**config.mk**
```make
export PLATFORM = ihp-sg13g2
export DESIGN_NAME = icache_sa
export DESIGN_NICKNAME = d
export VERILOG_FILES = /design/src/rtl/icache_sa.sv
export SDC_FILE = /design/constraint.sdc
export NUM_CORES = 1
export LEC_CHECK = 0
export ABC_AREA = 1
export BUFFER_PORTS_ARGS = -buffer_cell sg13g2_buf_4
export CORE_MARGIN = 35
export CORE_UTILIZATION = 30
export DETAILED_ROUTE_END_ITERATION = 8
export GPL_TIMING_DRIVEN = 1
export PLACE_DENSITY = 0.55
export SLEW_MARGIN = 20
export SYNTH_ARGS = -nofsm -noshare
export SYNTH_HDL_FRONTEND = slang
export SYNTH_SLANG_ARGS = --single-unit
```
**constraint.sdc**
```tcl
create_clock -name CLK -period 2.15 [get_ports CLK]
set_clock_uncertainty 0.1 [all_clocks]
set_input_delay 0.1075 -clock CLK [delete_from_list [all_inputs] [get_ports CLK]]
set_output_delay 0.1075 -clock CLK [all_outputs]
set_load 0.005 [all_outputs]
```
**src/rtl/icache_sa.sv**
```systemverilog
// Set-associative, read-only instruction cache with round-robin replacement.
// Misses fill a whole block through a burst of single-word reads from memory.
module icache_sa #(
  parameter int NSETS = 8,
  parameter int NWAYS = 2,
  parameter int WORDS = 2
) (
  input  logic        CLK,
  input  logic        RST,
  input  logic        imemREN,
  input  logic [31:0] imemaddr,
  input  logic        flush,
  output logic        ihit,
  output logic [31:0] imemload,
  output logic        iREN,
  output logic [31:0] iaddr,
  input  logic [31:0] iload,
  input  logic        iwait
);

  localparam int OFFB = $clog2(WORDS);
  localparam int IDXB = $clog2(NSETS);
  localparam int TAGB = 30 - OFFB - IDXB;
  localparam int OFFW = (WORDS > 1) ? OFFB : 1;
  localparam int WAYW = (NWAYS > 1) ? $clog2(NWAYS) : 1;
  localparam logic [OFFW-1:0] LAST = OFFW'(WORDS - 1);

  localparam logic [0:0] S_IDLE  = 1'b0;
  localparam logic [0:0] S_FETCH = 1'b1;

  logic [0:0]      r_state;
  logic [OFFW-1:0] r_cnt;
  logic [29:0]     r_base;
  logic [IDXB-1:0] r_idx;
  logic [TAGB-1:0] r_ltag;
  logic [NWAYS-1:0] r_valid [NSETS];
  logic [WAYW-1:0]  r_ptr   [NSETS];
  logic [TAGB-1:0]  r_tag   [NSETS][NWAYS];
  logic [31:0]      r_data  [NSETS][NWAYS][WORDS];
  logic [31:0]      r_fill  [WORDS];

  logic [29:0]      w_waddr;
  logic [OFFW-1:0]  w_woff;
  logic [IDXB-1:0]  w_idx;
  logic [TAGB-1:0]  w_tag;
  logic [NWAYS-1:0] w_match;
  logic [31:0]      w_way_word [NWAYS];
  logic [31:0]      w_hit_word;
  logic [WAYW-1:0]  w_victim;
  logic             w_any_inv;
  logic             w_idle;
  logic             w_start;
  logic             w_install;
  logic             w_unused;

  assign w_waddr  = imemaddr[31:2];
  assign w_woff   = OFFW'(w_waddr & 30'(WORDS - 1));
  assign w_idx    = IDXB'(w_waddr >> OFFB);
  assign w_tag    = TAGB'(w_waddr >> (OFFB + IDXB));
  assign w_unused = ^imemaddr[1:0];

  genvar gi;
  generate
    for (gi = 0; gi < NWAYS; gi++) begin : g_way
      assign w_match[gi]    = r_valid[w_idx][gi] && (r_tag[w_idx][gi] == w_tag);
      assign w_way_word[gi] = w_match[gi] ? r_data[w_idx][gi][w_woff] : 32'd0;
    end
  endgenerate

  // Tags are unique within a set, so OR-ing the gated way words selects the hit.
  always_comb begin
    w_hit_word = 32'd0;
    for (int w = 0; w < NWAYS; w++) begin
      w_hit_word = w_hit_word | w_way_word[w];
    end
  end

  // Lowest-index invalid way wins; otherwise fall back to the round-robin pointer.
  always_comb begin
    w_victim  = r_ptr[r_idx];
    w_any_inv = 1'b0;
    for (int w = NWAYS - 1; w >= 0; w--) begin
      if (!r_valid[r_idx][w]) begin
        w_victim  = WAYW'(w);
        w_any_inv = 1'b1;
      end
    end
  end

  assign w_idle    = (r_state == S_IDLE);
  assign ihit      = w_idle && imemREN && (|w_match);
  assign imemload  = ihit ? w_hit_word : 32'd0;
  assign iREN      = (r_state == S_FETCH);
  assign iaddr     = iREN ? {r_base + 30'(r_cnt), 2'b00} : 32'd0;
  assign w_start   = w_idle && imemREN && !(|w_match) && !flush;
  assign w_install = iREN && !iwait && (r_cnt == LAST) && !flush;

  always_ff @(posedge CLK or posedge RST) begin
    if (RST) begin
      r_state <= S_IDLE;
      r_cnt   <= '0;
      r_base  <= '0;
      r_idx   <= '0;
      r_ltag  <= '0;
      for (int s = 0; s < NSETS; s++) begin
        r_valid[s] <= '0;
        r_ptr[s]   <= '0;
      end
    end else if (flush) begin
      r_state <= S_IDLE;
      r_cnt   <= '0;
      for (int s = 0; s < NSETS; s++) begin
        r_valid[s] <= '0;
        r_ptr[s]   <= '0;
      end
    end else begin
      case (r_state)
        S_IDLE: begin
          if (w_start) begin
            r_base  <= w_waddr & ~30'(WORDS - 1);
            r_idx   <= w_idx;
            r_ltag  <= w_tag;
            r_cnt   <= '0;
            r_state <= S_FETCH;
          end
        end
        default: begin
          if (!iwait) begin
            if (r_cnt == LAST) begin
              r_state                    <= S_IDLE;
              r_cnt                      <= '0;
              r_valid[r_idx][w_victim]   <= 1'b1;
              if (!w_any_inv) begin
                r_ptr[r_idx] <= (NWAYS > 1) ? r_ptr[r_idx] + 1'b1 : '0;
              end
            end else begin
              r_cnt <= r_cnt + 1'b1;
            end
          end
        end
      endcase
    end
  end

  // Storage arrays carry no reset so they can map onto block RAM.
  always_ff @(posedge CLK) begin
    if (iREN && !iwait) begin
      r_fill[r_cnt] <= iload;
    end
    if (w_install) begin
      r_tag[r_idx][w_victim] <= r_ltag;
      for (int k = 0; k < WORDS; k++) begin
        r_data[r_idx][w_victim][k] <= (OFFW'(k) == r_cnt) ? iload : r_fill[k];
      end
    end
  end

endmodule

```
==> Yosys cells after proc, flatten, opt, wreduce, memory -nomap -nowiden <==
Memory sizes are Yosys's and may differ from the RTL's.
Cells that the tools add are included.
{ "totals": {"ram_bits": 1504, "elab_cells": 390, "out_inout_bits": 66, "mem_count": 3, "in_bits": 69, "reg_bits": 84} }
{ "classes": {"mux": 191, "reduce_logical": 23, "n_bitwise": 136, "eq_ne": 5, "order_cmp": 8, "addsub": 3} }
{ "memory_table": {"columns": ["name", "depth", "word_bits", "read_ports", "rd_clocked_by_memory_dff", "wr", "line_no", "source"], "rows": [
  ["r_data", 8, 128, 1, 0, 1, "39", "logic [31:0] r_data [NSETS][NWAYS][WORDS];"],
  ["r_tag", 8, 52, 1, 0, 1, "38", "logic [TAGB-1:0] r_tag [NSETS][NWAYS];"],
  ["r_fill", 2, 32, 2, 0, 1, "40", "logic [31:0] r_fill [WORDS];"]
]} }
{ "op_table": {"columns": ["cell", "n"], "rows": [
  ["$mux 32", 13],
  ["$mux 128", 2],
  ["$mux 1", 149],
  ["$demux 64 s1", 2],
  ["$or 1x1->1", 128],
  ["$mux 16", 4],
  ["$mux 64", 1],
  ["$eq 26x26->1", 2],
  ["$mux 52", 1],
  ["$mux 8", 5],
  ["$or 32x32->32", 1],
  ["$add 30x1->30", 1],
  ["$demux 26 s1", 1],
  ["$mux 26", 1],
  ["$or 16x16->16", 1],
  ["$bmux 2 s3", 2],
  ["$logic_and 1x1->1", 12],
  ["$mux 2", 5],
  ["$bwmux 8", 1],
  ["$ge 4x4->1 const B", 2],
  ["$not 3->4", 2],
  ["$demux 2 s3", 1],
  ["$reduce_and 3->1", 2],
  ["$ge 2x2->1 const B", 2],
  ["18 further kinds", 25]
]} }

==> Depth between registers and ports, before layout <==
Gate-level depths: netlist (run 1).
{ "logic_depth": {"ltp_word": 17, "depth_mapped": 25, "ltp_nobuf": 18} }

==> Worst setup path after synthesis (run 1) <==
No wires, ideal clock.
{ "synth_path": {"path_type": "register to register", "from": "reg r_idx[1]", "to": "mem r_data[3][38] (netlist bit)", "setup_ns": 0.122, "arrival_ns": 1.575, "slack_ns": 0.353, "t_required_ns": 1.928, "stages_incl_launch_ff": 19, "synth_period_minus_slack_ns": 1.797, "n_path_buf": 6, "path_cell_list": "dfrbpq_1 -> buf_8 -> inv_8 -> nor3_2 -> nand2_2 -> nand2_1 -> a221oi_1 -> and3_2 -> buf_8 -> nand2_2 -> nand2_2 -> inv_4 -> nand2_2 -> buf_8 -> nor2_2 -> buf_8 -> buf_16 -> buf_16 -> mux2_1"} }
{ "synth_between": {"elab_chain_cells": 13, "word_cells_on_any_way": 20, "cone_classes": "order compare: 2; mux: 14; bitwise: 3; reduce/logical: 1"} }
{ "synth_lines": {"columns": ["item", "line_no", "source"], "rows": [
  ["from (decl)", "34", "logic [IDXB-1:0] r_idx;"],
  ["from (signal assigned)", "121", "r_idx <= w_idx;"],
  ["$not 3->4 (not written as such)", "80, 83", null],
  ["$bmux 1 s3 or $bmux 2 s3 (tied branches)", "80, 83", null],
  ["$mux 1 (not written as such) or $mux 2 (tied branches) (2 in a row)", "80, 83", null],
  ["$mux 1 (2 in a row)", "83", "if (!r_valid[r_idx][w]) begin"],
  ["$not 1->2", "153", "r_data[r_idx][w_victim][k] <= (OFFW'(k) == r_cnt) ? iload : r_fill[k];"],
  ["$ge 2x2->1 (not written as such) or $lt 2x1->1 (tied branches)", "153", null],
  ["$logic_and 1x1->1 (not written as such)", "153", null],
  ["$mux 64", "153", null],
  ["$demux 64 s1", "153", null],
  ["$mux 128", "153", null],
  ["$or 1x1->1 (no line)", null, null],
  ["to (decl)", "39", null]
]} }
Parallel ways exist; a longest one is shown, timed or not. The select of a mux whose other input is x is not followed.

==> Final worst setup path (run 1) <==
{ "layout_path": {"from": "in imemaddr[5]", "to": "out imemload[10]"} }
{ "layout_between": {"elab_chain_cells": 8, "word_cells_on_any_way": 22, "cone_classes": "eq/ne: 2; mux: 12; bitwise: 2; reduce/logical: 4; memory: 2"} }
{ "layout_lines": {"columns": ["item", "line_no", "source"], "rows": [
  ["from (decl)", "11", "input logic [31:0] imemaddr,"],
  ["parallel branches: the longest is 7 deep, another holds $mem_v2 8x52", null, null],
  ["$mux 32 *", "92", "assign imemload = ihit ? w_hit_word : 32'd0;"],
  ["to (decl)", "14", "output logic [31:0] imemload,"]
]} }
Every way passes the cells marked *. The select of a mux whose other input is x is not followed.

==> impl_metrics.csv, run 1 <==
group,metric,value,unit
worst_setup_path,cp.buffers_inverters,11,
worst_setup_path,cp.depth,23,
power_and_ir_drop,vdd.ir_drop.worst,19500,uV
floorplanning,fp.dieH,766,um
yosys,compound_gate_portion_of_the_synthesized_area,0.184,
worst_setup_path,cell_chain_critical_path,"buf_4 > inv_4 > buf_8 > buf_8 > buf_8 > buf_2 > nand2_1 > nand3_1 > nand3_1 > nand3_1 > nand2_1 > nor2_1 > nand2_1 > nor2_1 > nand2_2 > nor2_2 > buf_8 > buf_2 > buf_8 > buf_8 > a22oi_1 > nor2_2 > buf_8",
clock_tree,cts.path.max_buffers,4,
worst_setup_path,regToRegStartpoint,"r_tag[3][24]",
drt,vias_per_cell,5.59,
sta,period_minus_ws_final,2.57,ns
sta,fmaxAchievable,390,MHz
cells_and_area,area_of_the_multi_input_gates,0.0532,mm2
yosys,synth.cell_area,0.145,mm2
cells_and_area,finalInstanceArea,0.179,mm2
sta,maxSlewViolCount,0,
cells_and_area,mostFrequentLayoutCells,"sg13g2_a21oi_1 (1,637), sg13g2_dfrbpq_1 (1,556), sg13g2_tiehi (1,504), sg13g2_nand2_1 (1,332), sg13g2_nor2_1 (1,220)",
worst_setup_path,cp.arrival,2.36,ns
yosys,synth_warnings,1,
sta,worst_pin_slew,0.637,ns
global_routing,global_route.overflow_total,0,
drt,detailroute.via_count,68201,
cells_and_area,final_net_count,12268,
clock_tree,total_number_of_clock_tree_sinks,1559,
sta,finalHoldViolCount,0,
drt,drc_errors,0,
sta,fanout_violations,1,
placement,placedInstanceArea,0.165,mm2
sta,rsz0062_at_grt,"yes",
worst_setup_path,timing.setup.critical_path_class,"input port to output port",
worst_hold_path,hold_path.startpoint,"imemaddr[3]",
worst_setup_path,startpoint_type,"input port",
yosys,synth_xor_xnor_area_share,0.00120,
sta,post-route-period-util,1.19,
global_routing,gr-usage-all-layers,0.0789,
power_and_ir_drop,power.density,415,mW/mm2
worst_hold_path,hold_depth,6,
global_routing,grt_start_max_net_pins,17,
floorplanning,std_cell_rows,183,
power_and_ir_drop,power_leakage,20000,nW
worst_setup_path,required,1.94,ns
drt,metal2_length,183000,um
cells_and_area,n_fill_cell,30500,
clock_tree,cts_tree,"built",
clock_tree,cts-buffers-inserted,245,
yosys,seq_area_frac_synth,0.526,
clock_tree,cts.htree.levels,5,
clock_tree,worst_setup_hold_path_clk_slew,0.02,ns
worst_setup_path,worst_path_most_repeated_cell,"sg13g2_buf_8",
worst_setup_path,critical_path.slowest_cell,"sg13g2_nand3_1",
global_routing,grt_pass1_vias,68746,
yosys,synthDistinctLibCells,35,
floorplanning,total_die_area,0.587,mm2
sta,postLayoutSetupSlackWorst,-0.417,ns
cells_and_area,antennaDiodeCount,0,
clock_tree,clk-insertion-delay-late,0.46,ns
yosys,synthCells,9534,
cells_and_area,final-seq-area,0.0764,mm2
worst_setup_path,timing.critical_path.to_type,"output port",
worst_setup_path,path_max_fanout,8,
outcome,failed_checks,"max-fanout violations, negative setup slack",
floorplanning,floorplan.tapcells,0,
sta,hold-worst-slack,0.127,ns
yosys,share_of_synthesized_cell_area_in_and_or_nand_and_nor_gates,0.177,
yosys,flip_flop_and_latch_count_after_synthesis,1559,
flow_run,timing.max_cap.violations,0,
placement,dp_hpwl,289000,um
drt,drt_first_pass_iters,5,
outcome,status,"finished, violations left",
placement,place.gp.congestion,0.478,
cells_and_area,layout-drive-gt1-share,0.106,
drt,route.final.wire_length,371000,um
worst_setup_path,crit_path_leading_delay_family,"buffers and inverters",
yosys,syn_avg_cell_area,15.2,um2
floorplanning,area_of_the_core,0.481,mm2
floorplanning,floorplan.initialDensity,0.302,
placement,io_buffer_count,130,
global_routing,grt_first_pass_wirelength,535000,um
drt,ant_nets,0,
cells_and_area,area_growth_syn_to_fin,23.1,%
worst_setup_path,reg2reg_slack,0,ns
yosys,synthMuxAreaShare,0.00187,
worst_setup_path,ff2ff_path_depth,23,
yosys,combinational_family_with_the_most_area_after_synthesis,"compound AO/OA/AOI/OAI gates",
floorplanning,ports_placed_on_the_boundary,135,
drt,metal3_wirelength,181000,um
cells_and_area,layout.core_utilization,0.372,
drt,dr.first_iter.drc_count,3061,
drt,metal4_wirelength,6870,um
sta,setup_viol_count_final,58,
global_routing,grt_antenna_before_repair,3,
floorplanning,die_w,766,um
worst_setup_path,critPathMaxStageDelay,0.16,ns
clock_tree,cts-root-buf,"sg13g2_buf_16",
yosys,ys.flop_type,"sg13g2_dfrbpq_1",
cells_and_area,final_common_cell,"sg13g2_a21oi_1",
drt,route.detailed.wl_per_inst,30.4,um
worst_hold_path,hold_path_class,"input port to flip-flop",
worst_setup_path,crit_path_start,"imemaddr[5]",
sta,slew_headroom,0.746,
## metal layers
metal | vias to the layer above | global-route usage | part of all wire
Metal4 | 4 | 0.000537 | 0.019
Metal2 | 31129 | 0.175 | 0.49
Metal5 | - | 0 | 0.00017
Metal3 | 944 | 0.143 | 0.49
Metal1 | 36124 | - | -
## registers in the layout, indices dropped and copies added, names as in the netlist, 2 cells and up
signal,cells
r_ltag,26
r_idx,2
r_tag,416
r_valid,16
r_data,1024
r_ptr,8
r_fill,64
## stage by stage
stage               TNS (ns)  instances  power [W]  setup slack, ns
finish                -13.33      12203     0.0742           -0.417
global route          -25.34      12203     0.0763           -0.712
CTS                   -18.30      12189     0.0743           -0.595
detailed placement    -54.17      11841     0.0481           -0.718
global placement      -41.90      11839     0.0480           -0.619
floorplan                  0      11038     0.0456            0.353
## logic make-up (layout without fill, tap and decap cells)
kind of cell           count (synthesis)  count (layout)
AND/OR/NAND/NOR                     3342            3342
XOR/XNOR                              12              12
AO/OA/AOI/OAI                       2860            2860
flip-flops                          1559            1559
other                                  2            1506
multiplexers                          15              15
buffers and inverters               1744            2909
## report_power, final
part | total (W) | switching [W] | internal, W
Clock | 0.0262 | 0.00926 | 0.0169
Combinational | 0.00652 | 0.00434 | 0.00218
Sequential | 0.0414 | 0.000756 | 0.0407
## cell type report
class / count / area share
clock buffers: 251 / 0.0635
inverters: 849 / 0.0264
multi-input cells: 6229 / 0.298
flip-flops and latches: 1559 / 0.427
tie cells: 1506 / 0.0611
repair buffers: 1809 / 0.124
## synthesized netlist by cell type, types with 22 or more instances
cell type,instances,share of area
sg13g2_a21oi_1,1643,0.10
sg13g2_dfrbpq_1,1559,0.53
sg13g2_nand2_1,1364,0.068
sg13g2_nor2_1,1262,0.063
sg13g2_o21ai_1,1000,0.062
sg13g2_inv_1,827,0.031
sg13g2_nand3_1,384,0.024
sg13g2_buf_1,308,0.015
sg13g2_buf_2,261,0.016
sg13g2_buf_4,165,0.016
sg13g2_nand2b_1,154,0.0096
sg13g2_buf_8,138,0.022
sg13g2_a22oi_1,84,0.0063
sg13g2_a21o_1,76,0.0066
sg13g2_nor3_1,60,0.0037
sg13g2_nand2_2,49,0.0037
sg13g2_a21oi_2,35,0.0035
sg13g2_nand4_1,31,0.0023
sg13g2_buf_16,23,0.0072
sg13g2_a221oi_1,22,0.0022
## final timing paths
check                           endpoint
max in group asynchronous    r_valid[15]
min reg2reg                r_data[6][88]
min in group asynchronous     r_ltag[13]
max                         imemload[10]
min                             r_idx[0]
max reg2reg                    r_ltag[4]
## worst min-delay path: stages
cell            delay, ns
sg13g2_buf_4         0.10
sg13g2_buf_2         0.14
sg13g2_buf_8         0.12
sg13g2_buf_1         0.07
sg13g2_nand4_1       0.04
sg13g2_nand2_1       0.05
## what timing repair did
| item | CTS | global route |
|---|---|---|
| gates cloned | 0 | 0 |
| setup buffers | 9 | 20 |
| pin swaps | 23 | 34 |
| hold endpoints to repair | 537 | 0 |
| hold buffers | 94 | 0 |
| gates resized for setup | 54 | 89 |
| setup endpoints to repair | 278 | 438 |
Power figures use the tool's default switching activity.
==> inputs of run 2 (changes only) <==
Settings changed: CORE_UTILIZATION 30 to 40, PLACE_DENSITY 0.55 to 0.67, RECOVER_POWER set to 50.
Clock period 2.15 ns to 2.8 ns, I/O delays scaled along.
==> run 2 against run 1 <==
  * The flow finishes with violations (max-fanout violations)
  * Die area decreased by 23%
  * Wire length decreased by 6.5%
  * Final cell count decreased by 2.6%
  * Via count increased by 2.3%
  * Sequential share of layout area increased by 2.2 points
  * Core utilization increased by 10 points
  * Setup slack improved by 0.49 ns
  * Combinational power decreased by 29%
  * Global-route usage increased by 1.6 points
  * Largest cell class unchanged
  * Largest power group unchanged
==> impl_metrics.csv, run 2 (same netlist as run 1, synthesis figures left out) <==
group,metric,value,unit
placement,io_buffer_count,130,
global_routing,grt_first_pass_wirelength,512000,um
worst_setup_path,cell_chain_critical_path,"buf_4 > inv_8 > buf_2 > buf_2 > buf_4 > nand2_1 > nand3_1 > nand3_1 > nand2_1 > nand2_1 > nand2_1 > nand2_1 > nor2_1 > nand3_1 > nor2_2 > buf_8 > buf_8 > buf_16 > buf_16 > buf_8 > a22oi_1 > nor2_1 > buf_4",
worst_setup_path,timing.critical_path.to_type,"output port",
power_and_ir_drop,total_switching_power,0.0107,W
floorplanning,std_cell_rows,158,
cells_and_area,final_common_cell,"sg13g2_a21oi_1",
clock_tree,cts-root-buf,"sg13g2_buf_16",
sta,period_minus_ws_final,2.73,ns
clock_tree,clk-insertion-delay-late,0.46,ns
sta,post-route-period-util,0.975,
cells_and_area,largest_registers,"r_data (1024), r_tag (416), r_fill (64)",
worst_setup_path,crit_path_end,"imemload[14]",
worst_setup_path,path_max_fanout,8,
outcome,status,"finished, violations left",
worst_setup_path,ff2ff_path_depth,15,
worst_setup_path,required,2.56,ns
power_and_ir_drop,power.clock.fraction,0.351,
global_routing,gr-usage-all-layers,0.0953,
worst_setup_path,reg2reg_slack,0.10,ns
power_and_ir_drop,p_seq_frac,0.566,
sta,fanout_violations,3,
drt,ant_nets,0,
placement,place.gp.congestion,0.505,
worst_setup_path,critical_path.slowest_cell,"sg13g2_nor2_2",
power_and_ir_drop,pwr-share-comb,0.083,
drt,dr.first_iter.drc_count,4046,
floorplanning,floorplan.tapcells,0,
clock_tree,cts.path.max_buffers,4,
sta,maxSlewViolCount,0,
drt,drc_errors,0,
worst_setup_path,timing.setup.critical_path_class,"input port to output port",
cells_and_area,instances_no_fill,11881,
sta,fmaxAchievable,366,MHz
power_and_ir_drop,power.internal,0.0455,W
sta,setup_viol_count_final,0,
worst_setup_path,worst_path_most_repeated_cell,"sg13g2_nand2_1",
drt,route.detailed.wl_per_inst,29.2,um
flow_run,timing.max_cap.violations,0,
worst_setup_path,startpoint_type,"input port",
floorplanning,total_die_area,0.453,mm2
worst_setup_path,crit_path_start,"imemaddr[5]",
drt,vias_per_cell,5.87,
floorplanning,ports_placed_on_the_boundary,135,
outcome,failed_checks,"max-fanout violations",
cells_and_area,final-seq-area,0.0764,mm2
clock_tree,cts-buffers-inserted,244,
cells_and_area,largest_reg_flops,1024,
power_and_ir_drop,netSwitchingFraction,0.191,
worst_setup_path,regToRegStartpoint,"r_base[3]",
placement,place.detailed.instances,11539,
global_routing,grt_antenna_before_repair,3,
cells_and_area,area_of_the_multi_input_gates,0.0531,mm2
worst_setup_path,worst_r2r_endpoint,"r_data[4][48]",
worst_setup_path,cp.arrival,2.49,ns
cells_and_area,area_growth_syn_to_fin,17.1,%
worst_setup_path,critPathMaxStageDelay,0.18,ns
drt,route.final.wire_length,347000,um
sta,rsz0062_at_grt,"yes",
drt,detailroute.via_count,69737,
global_routing,grt_start_max_net_pins,17,
cells_and_area,layout.core_utilization,0.473,
cells_and_area,layout-drive-gt1-share,0.0600,
floorplanning,floorplan.initialDensity,0.404,
power_and_ir_drop,power.density,330,mW/mm2
cells_and_area,top_register,"r_data",
cells_and_area,final_net_count,11942,
clock_tree,cts.htree.levels,5,
clock_tree,cts_tree,"built",
sta,finalHoldViolCount,0,
cells_and_area,n_fill_cell,21060,
sta,slew_headroom,0.750,
placement,dp_hpwl,270000,um
floorplanning,area_of_the_core,0.360,mm2
power_and_ir_drop,power_leakage,12800,nW
global_routing,grt_pass1_vias,68740,
floorplanning,fp.dieH,673,um
clock_tree,worst_setup_hold_path_clk_slew,0.02,ns
drt,drt_first_pass_iters,5,
floorplanning,die_w,673,um
clock_tree,total_number_of_clock_tree_sinks,1559,
global_routing,global_route.overflow_total,0,
sta,worst_pin_slew,0.626,ns
cells_and_area,mostFrequentLayoutCells,"sg13g2_a21oi_1 (1,643), sg13g2_dfrbpq_1 (1,558), sg13g2_tiehi (1,504), sg13g2_nand2_1 (1,347), sg13g2_nor2_1 (1,235)",
worst_hold_path,hold_path_class,"input port to flip-flop",
power_and_ir_drop,vdd.ir_drop.worst,12300,uV
==> run 2: layout make-up <==
type,instances,share of cell area
Multi-Input combinational cell,6229,0.312
Sequential cell,1559,0.449
Inverter,849,0.0276
Clock inverter,1,0.0000320
Clock buffer,247,0.0658
Antenna cell,6,0.000192
Timing Repair Buffer,1484,0.0813
Tie cell,1506,0.0642
==> run 2: how the worst min path moves through the flow <==
| stage | to | start | slack [ns] | cells past startpoint |
|---|---|---|---|---|
| final | r_idx[0] | imemaddr[3] | 0.12 | 5 |
| after global routing | r_fill[0][25] | iload[25] | 0.02 | 4 |
| after CTS | r_ltag[6] | imemaddr[12] | 0.003 | 4 |
| after detailed placement | r_fill[0][29] | r_fill[0][29] | 0.18 | 2 |
| after global placement | r_data[4][2] | r_data[4][2] | 0.18 | 2 |
| after floorplan | r_ltag[12] | imemaddr[18] | 0.15 | 2 |
==> run 2: critical path: cells and delay by family <==
family	cells	cell delay [ns]
AO/OA/AOI/OAI	1	0.10
buffers and inverters	11	1.19
AND/OR/NAND/NOR	11	1.04
==> run 2: stage by stage <==
stage	worst slack [ns]	hold slack [ns]	area (um2)	total power, W	TNS [ns]
6_report	0.0708	0.124	170000	0.0562	0
5_1_grt	-0.164	0.0179	170000	0.0576	-8.80
4_1_cts	-0.0247	0.00278	170000	0.0561	-0.158
3_5_place_dp	-0.129	0.181	158000	0.0365	-1.82
3_3_place_gp	-0.131	0.178	158000	0.0364	-1.37
2_1_floorplan	1.00	0.149	156000	0.0350	0
==> run 2: power groups by stage <==
stage / registers [W] / clock network, W / logic (W)
floorplan: 0.0318 / 0 / 0.00328
global placement: 0.0320 / 0 / 0.00437
detailed placement: 0.0320 / 0 / 0.00447
CTS: 0.0318 / 0.0197 / 0.00458
global route: 0.0319 / 0.0205 / 0.00520
finish: 0.0318 / 0.0197 / 0.00466
==> run 2: repair_timing <==
action,4_1_cts,5_1_grt
setup buffers,7,16
setup endpoints to repair,44,125
endpoints found under the hold margin,245,0
gates resized for setup,37,62
pin swaps,15,36
hold buffers,70,0
==> run 2: metal layers <==
metal / track usage / wire [um] / vias up / part of all wire
Metal1: - / - / 35434 / -
Metal4: 0.00307 / 16000 / 40 / 0.046
Metal5: 0.000207 / 480 / - / 0.0014
Metal3: 0.165 / 163000 / 2182 / 0.47
Metal2: 0.217 / 167000 / 32081 / 0.48
==> inputs of run 3 (changes only) <==
Settings changed: CORE_UTILIZATION 40 to 62, PLACE_DENSITY 0.67 to 0.92.
==> run 3 against run 2 <==
  * The flow still finishes with violations (max-fanout violations)
  * First-iteration DRC count is 120% higher
  * Flip-flop and latch count stayed put
  * Combinational power is 7.9% higher
  * Critical path depth is 12 lower
  * Worst hold slack better by 0.026 ns
  * Power is 1.2% higher
  * Via count is 16% higher
  * Critical path type is now flip-flop to flip-flop
==> impl_metrics.csv, run 3 (same netlist as run 1, synthesis figures left out) <==
group,metric,value,unit
outcome,status,"finished, violations left",
outcome,failed_checks,"max-fanout violations",
sta,fanout_violations,1,
drt,drt_first_pass_iters,6,
sta,worst_pin_slew,0.655,ns
cells_and_area,layout-drive-gt1-share,0.0575,
global_routing,grt_pass1_vias,74674,
worst_setup_path,reg2reg_slack,0.02,ns
sta,postLayoutSetupSlackWorst,0.0184,ns
global_routing,grt_first_pass_wirelength,581000,um
worst_setup_path,crit_path_leading_delay_family,"simple AND/OR/NAND/NOR gates",
drt,metal2_length,175000,um
clock_tree,worst_setup_hold_path_clk_slew,0.03,ns
clock_tree,cts-buffers-inserted,244,
floorplanning,area_of_the_core,0.232,mm2
cells_and_area,final_net_count,11918,
drt,ant_nets,0,
power_and_ir_drop,power.density,336,mW/mm2
cells_and_area,largest_registers,"r_data (1024), r_tag (416), r_fill (64)",
worst_setup_path,required,3.02,ns
sta,setup_viol_count_final,0,
global_routing,gr-usage-all-layers,0.160,
cells_and_area,largest_reg_flops,1024,
cells_and_area,n_fill_cell,8753,
floorplanning,fp.dieH,554,um
global_routing,grt_antenna_before_repair,0,
worst_setup_path,timing.setup.critical_path_class,"flip-flop to flip-flop",
worst_setup_path,cp.arrival,3.00,ns
drt,route.detailed.wl_per_inst,33.4,um
cells_and_area,mostFrequentLayoutCells,"sg13g2_a21oi_1 (1,643), sg13g2_dfrbpq_1 (1,558), sg13g2_tiehi (1,504), sg13g2_nand2_1 (1,348), sg13g2_nor2_1 (1,249)",
global_routing,grt_start_max_net_pins,17,
worst_setup_path,critical_path.slowest_cell,"sg13g2_buf_1",
cells_and_area,instances_no_fill,11851,
sta,maxSlewViolCount,0,
floorplanning,die_w,554,um
clock_tree,total_number_of_clock_tree_sinks,1559,
sta,post-route-period-util,0.993,
placement,io_buffer_count,130,
worst_setup_path,critPathMaxStageDelay,0.29,ns
sta,fin_setup_tns,0,ns
clock_tree,clk-insertion-delay-late,0.46,ns
cells_and_area,area_growth_syn_to_fin,16.5,%
drt,metal4_wirelength,58900,um
cells_and_area,top_register,"r_data",
worst_hold_path,hold_path_class,"input port to flip-flop",
drt,vias_per_cell,6.82,
worst_setup_path,startpoint_type,"flip-flop",
worst_setup_path,path_max_fanout,8,
placement,place.detailed.instances,11516,
clock_tree,cts_tree,"built",
worst_setup_path,cell_chain_critical_path,"nand2_1 > nor2_2 > inv_1 > nor2_1 > nand2_1 > nor2_1 > buf_1 > buf_1 > buf_1 > nand2_1 > o21ai_1",
drt,route.final.wire_length,396000,um
placement,pre_cts_slack,0.0107,ns
floorplanning,floorplan.tapcells,0,
drt,dr.first_iter.drc_count,8907,
drt,metal3_wirelength,159000,um
placement,dp_hpwl,263000,um
floorplanning,std_cell_rows,127,
cells_and_area,final_common_cell,"sg13g2_a21oi_1",
global_routing,global_route.overflow_total,0,
sta,period_minus_ws_final,2.78,ns
power_and_ir_drop,power_leakage,5320,nW
power_and_ir_drop,vdd.ir_drop.worst,17000,uV
worst_setup_path,timing.critical_path.to_type,"flip-flop",
floorplanning,ports_placed_on_the_boundary,135,
clock_tree,cts.htree.levels,5,
drt,drc_errors,0,
clock_tree,cts.path.max_buffers,4,
flow_run,timing.max_cap.violations,0,
worst_setup_path,cp.buffers_inverters,4,
sta,fmaxAchievable,360,MHz
floorplanning,total_die_area,0.307,mm2
floorplanning,floorplan.initialDensity,0.626,
drt,detailroute.via_count,80829,
cells_and_area,antennaDiodeCount,0,
sta,finalHoldViolCount,0,
placement,place.gp.congestion,0.554,
clock_tree,cts-root-buf,"sg13g2_buf_16",
sta,slew_headroom,0.739,
[run 3: cell count changes in the layout (fill, tap and decap cells not counted), moves of 11 or more]
cell | before | now
sg13g2_buf_4 | 143 | 130
sg13g2_buf_2 | 98 | 122
sg13g2_nor2_1 | 1235 | 1249
sg13g2_buf_1 | 1099 | 1088
sg13g2_nor2_2 | 37 | 23
sg13g2_buf_8 | 54 | 35
[run 3: worst reg2reg max path: stages, from the launching register on]
cell	delay (ns)
sg13g2_dfrbpq_1	0.28
sg13g2_nand2_1	0.17
sg13g2_nor2_2	0.23
sg13g2_inv_1	0.21
sg13g2_nor2_1	0.16
sg13g2_nand2_1	0.22
sg13g2_nor2_1	0.27
sg13g2_buf_1	0.25
sg13g2_buf_1	0.29
sg13g2_buf_1	0.28
sg13g2_nand2_1	0.14
sg13g2_o21ai_1	0.08
[run 3: final timing paths]
path                            endpoint   startpoint  cells after the start
max in group asynchronous     r_ltag[18]          RST                      6
min in group asynchronous      r_ltag[1]          RST                      3
max                        r_data[4][67]         iREN                     11
min reg2reg                     r_ptr[2]     r_ptr[2]                      2
max reg2reg                r_data[4][67]         iREN                     11
min                             r_idx[1]  imemaddr[4]                      4
[run 3: final cells by class]
class                   instances  area [um2]  share of cell area
inverters                     849        4670              0.0276
repair buffers               1460       13100              0.0773
clock inverters                 1        5.44           0.0000321
tie cells                    1506       10900              0.0646
flip-flops and latches       1559       76400               0.451
clock buffers                 247       11200              0.0662
multi-input cells            6229       53000               0.313
[run 3: metal layers]
metal / track usage / part of all wire / vias up
Metal1: - / - / 35397
Metal4: 0.0331 / 0.15 / 248
Metal3: 0.232 / 0.40 / 7914
Metal5: 0.00101 / 0.0066 / -
Metal2: 0.392 / 0.44 / 37270
[run 3: power breakdown]
| part | switching (W) | internal [W] | total (W) |
|---|---|---|---|
| registers | 0.000690 | 0.0312 | 0.0319 |
| logic | 0.00366 | 0.00137 | 0.00503 |
| clock network | 0.00707 | 0.0128 | 0.0199 |
[run 3: through the flow]
step                      utilization  hold WS, ns  area (um2)  power [W]
after floorplan                     -        0.149      156000     0.0350
after global placement          0.676        0.177      157000     0.0361
after detailed placement        0.676        0.178      157000     0.0364
after CTS                       0.729       0.0306      169000     0.0562
after global routing            0.729       0.0417      169000     0.0579
final                           0.729        0.151      169000     0.0569
[run 3: timing repair]
item / CTS / global route
hold buffers: 63 / 0
endpoints found under the hold margin: 192 / 0
endpoints found under the setup margin: 8 / 122
cloned: 0 / 0
setup buffers: 0 / 25
pin swaps: 0 / 33
resized for setup: 12 / 79
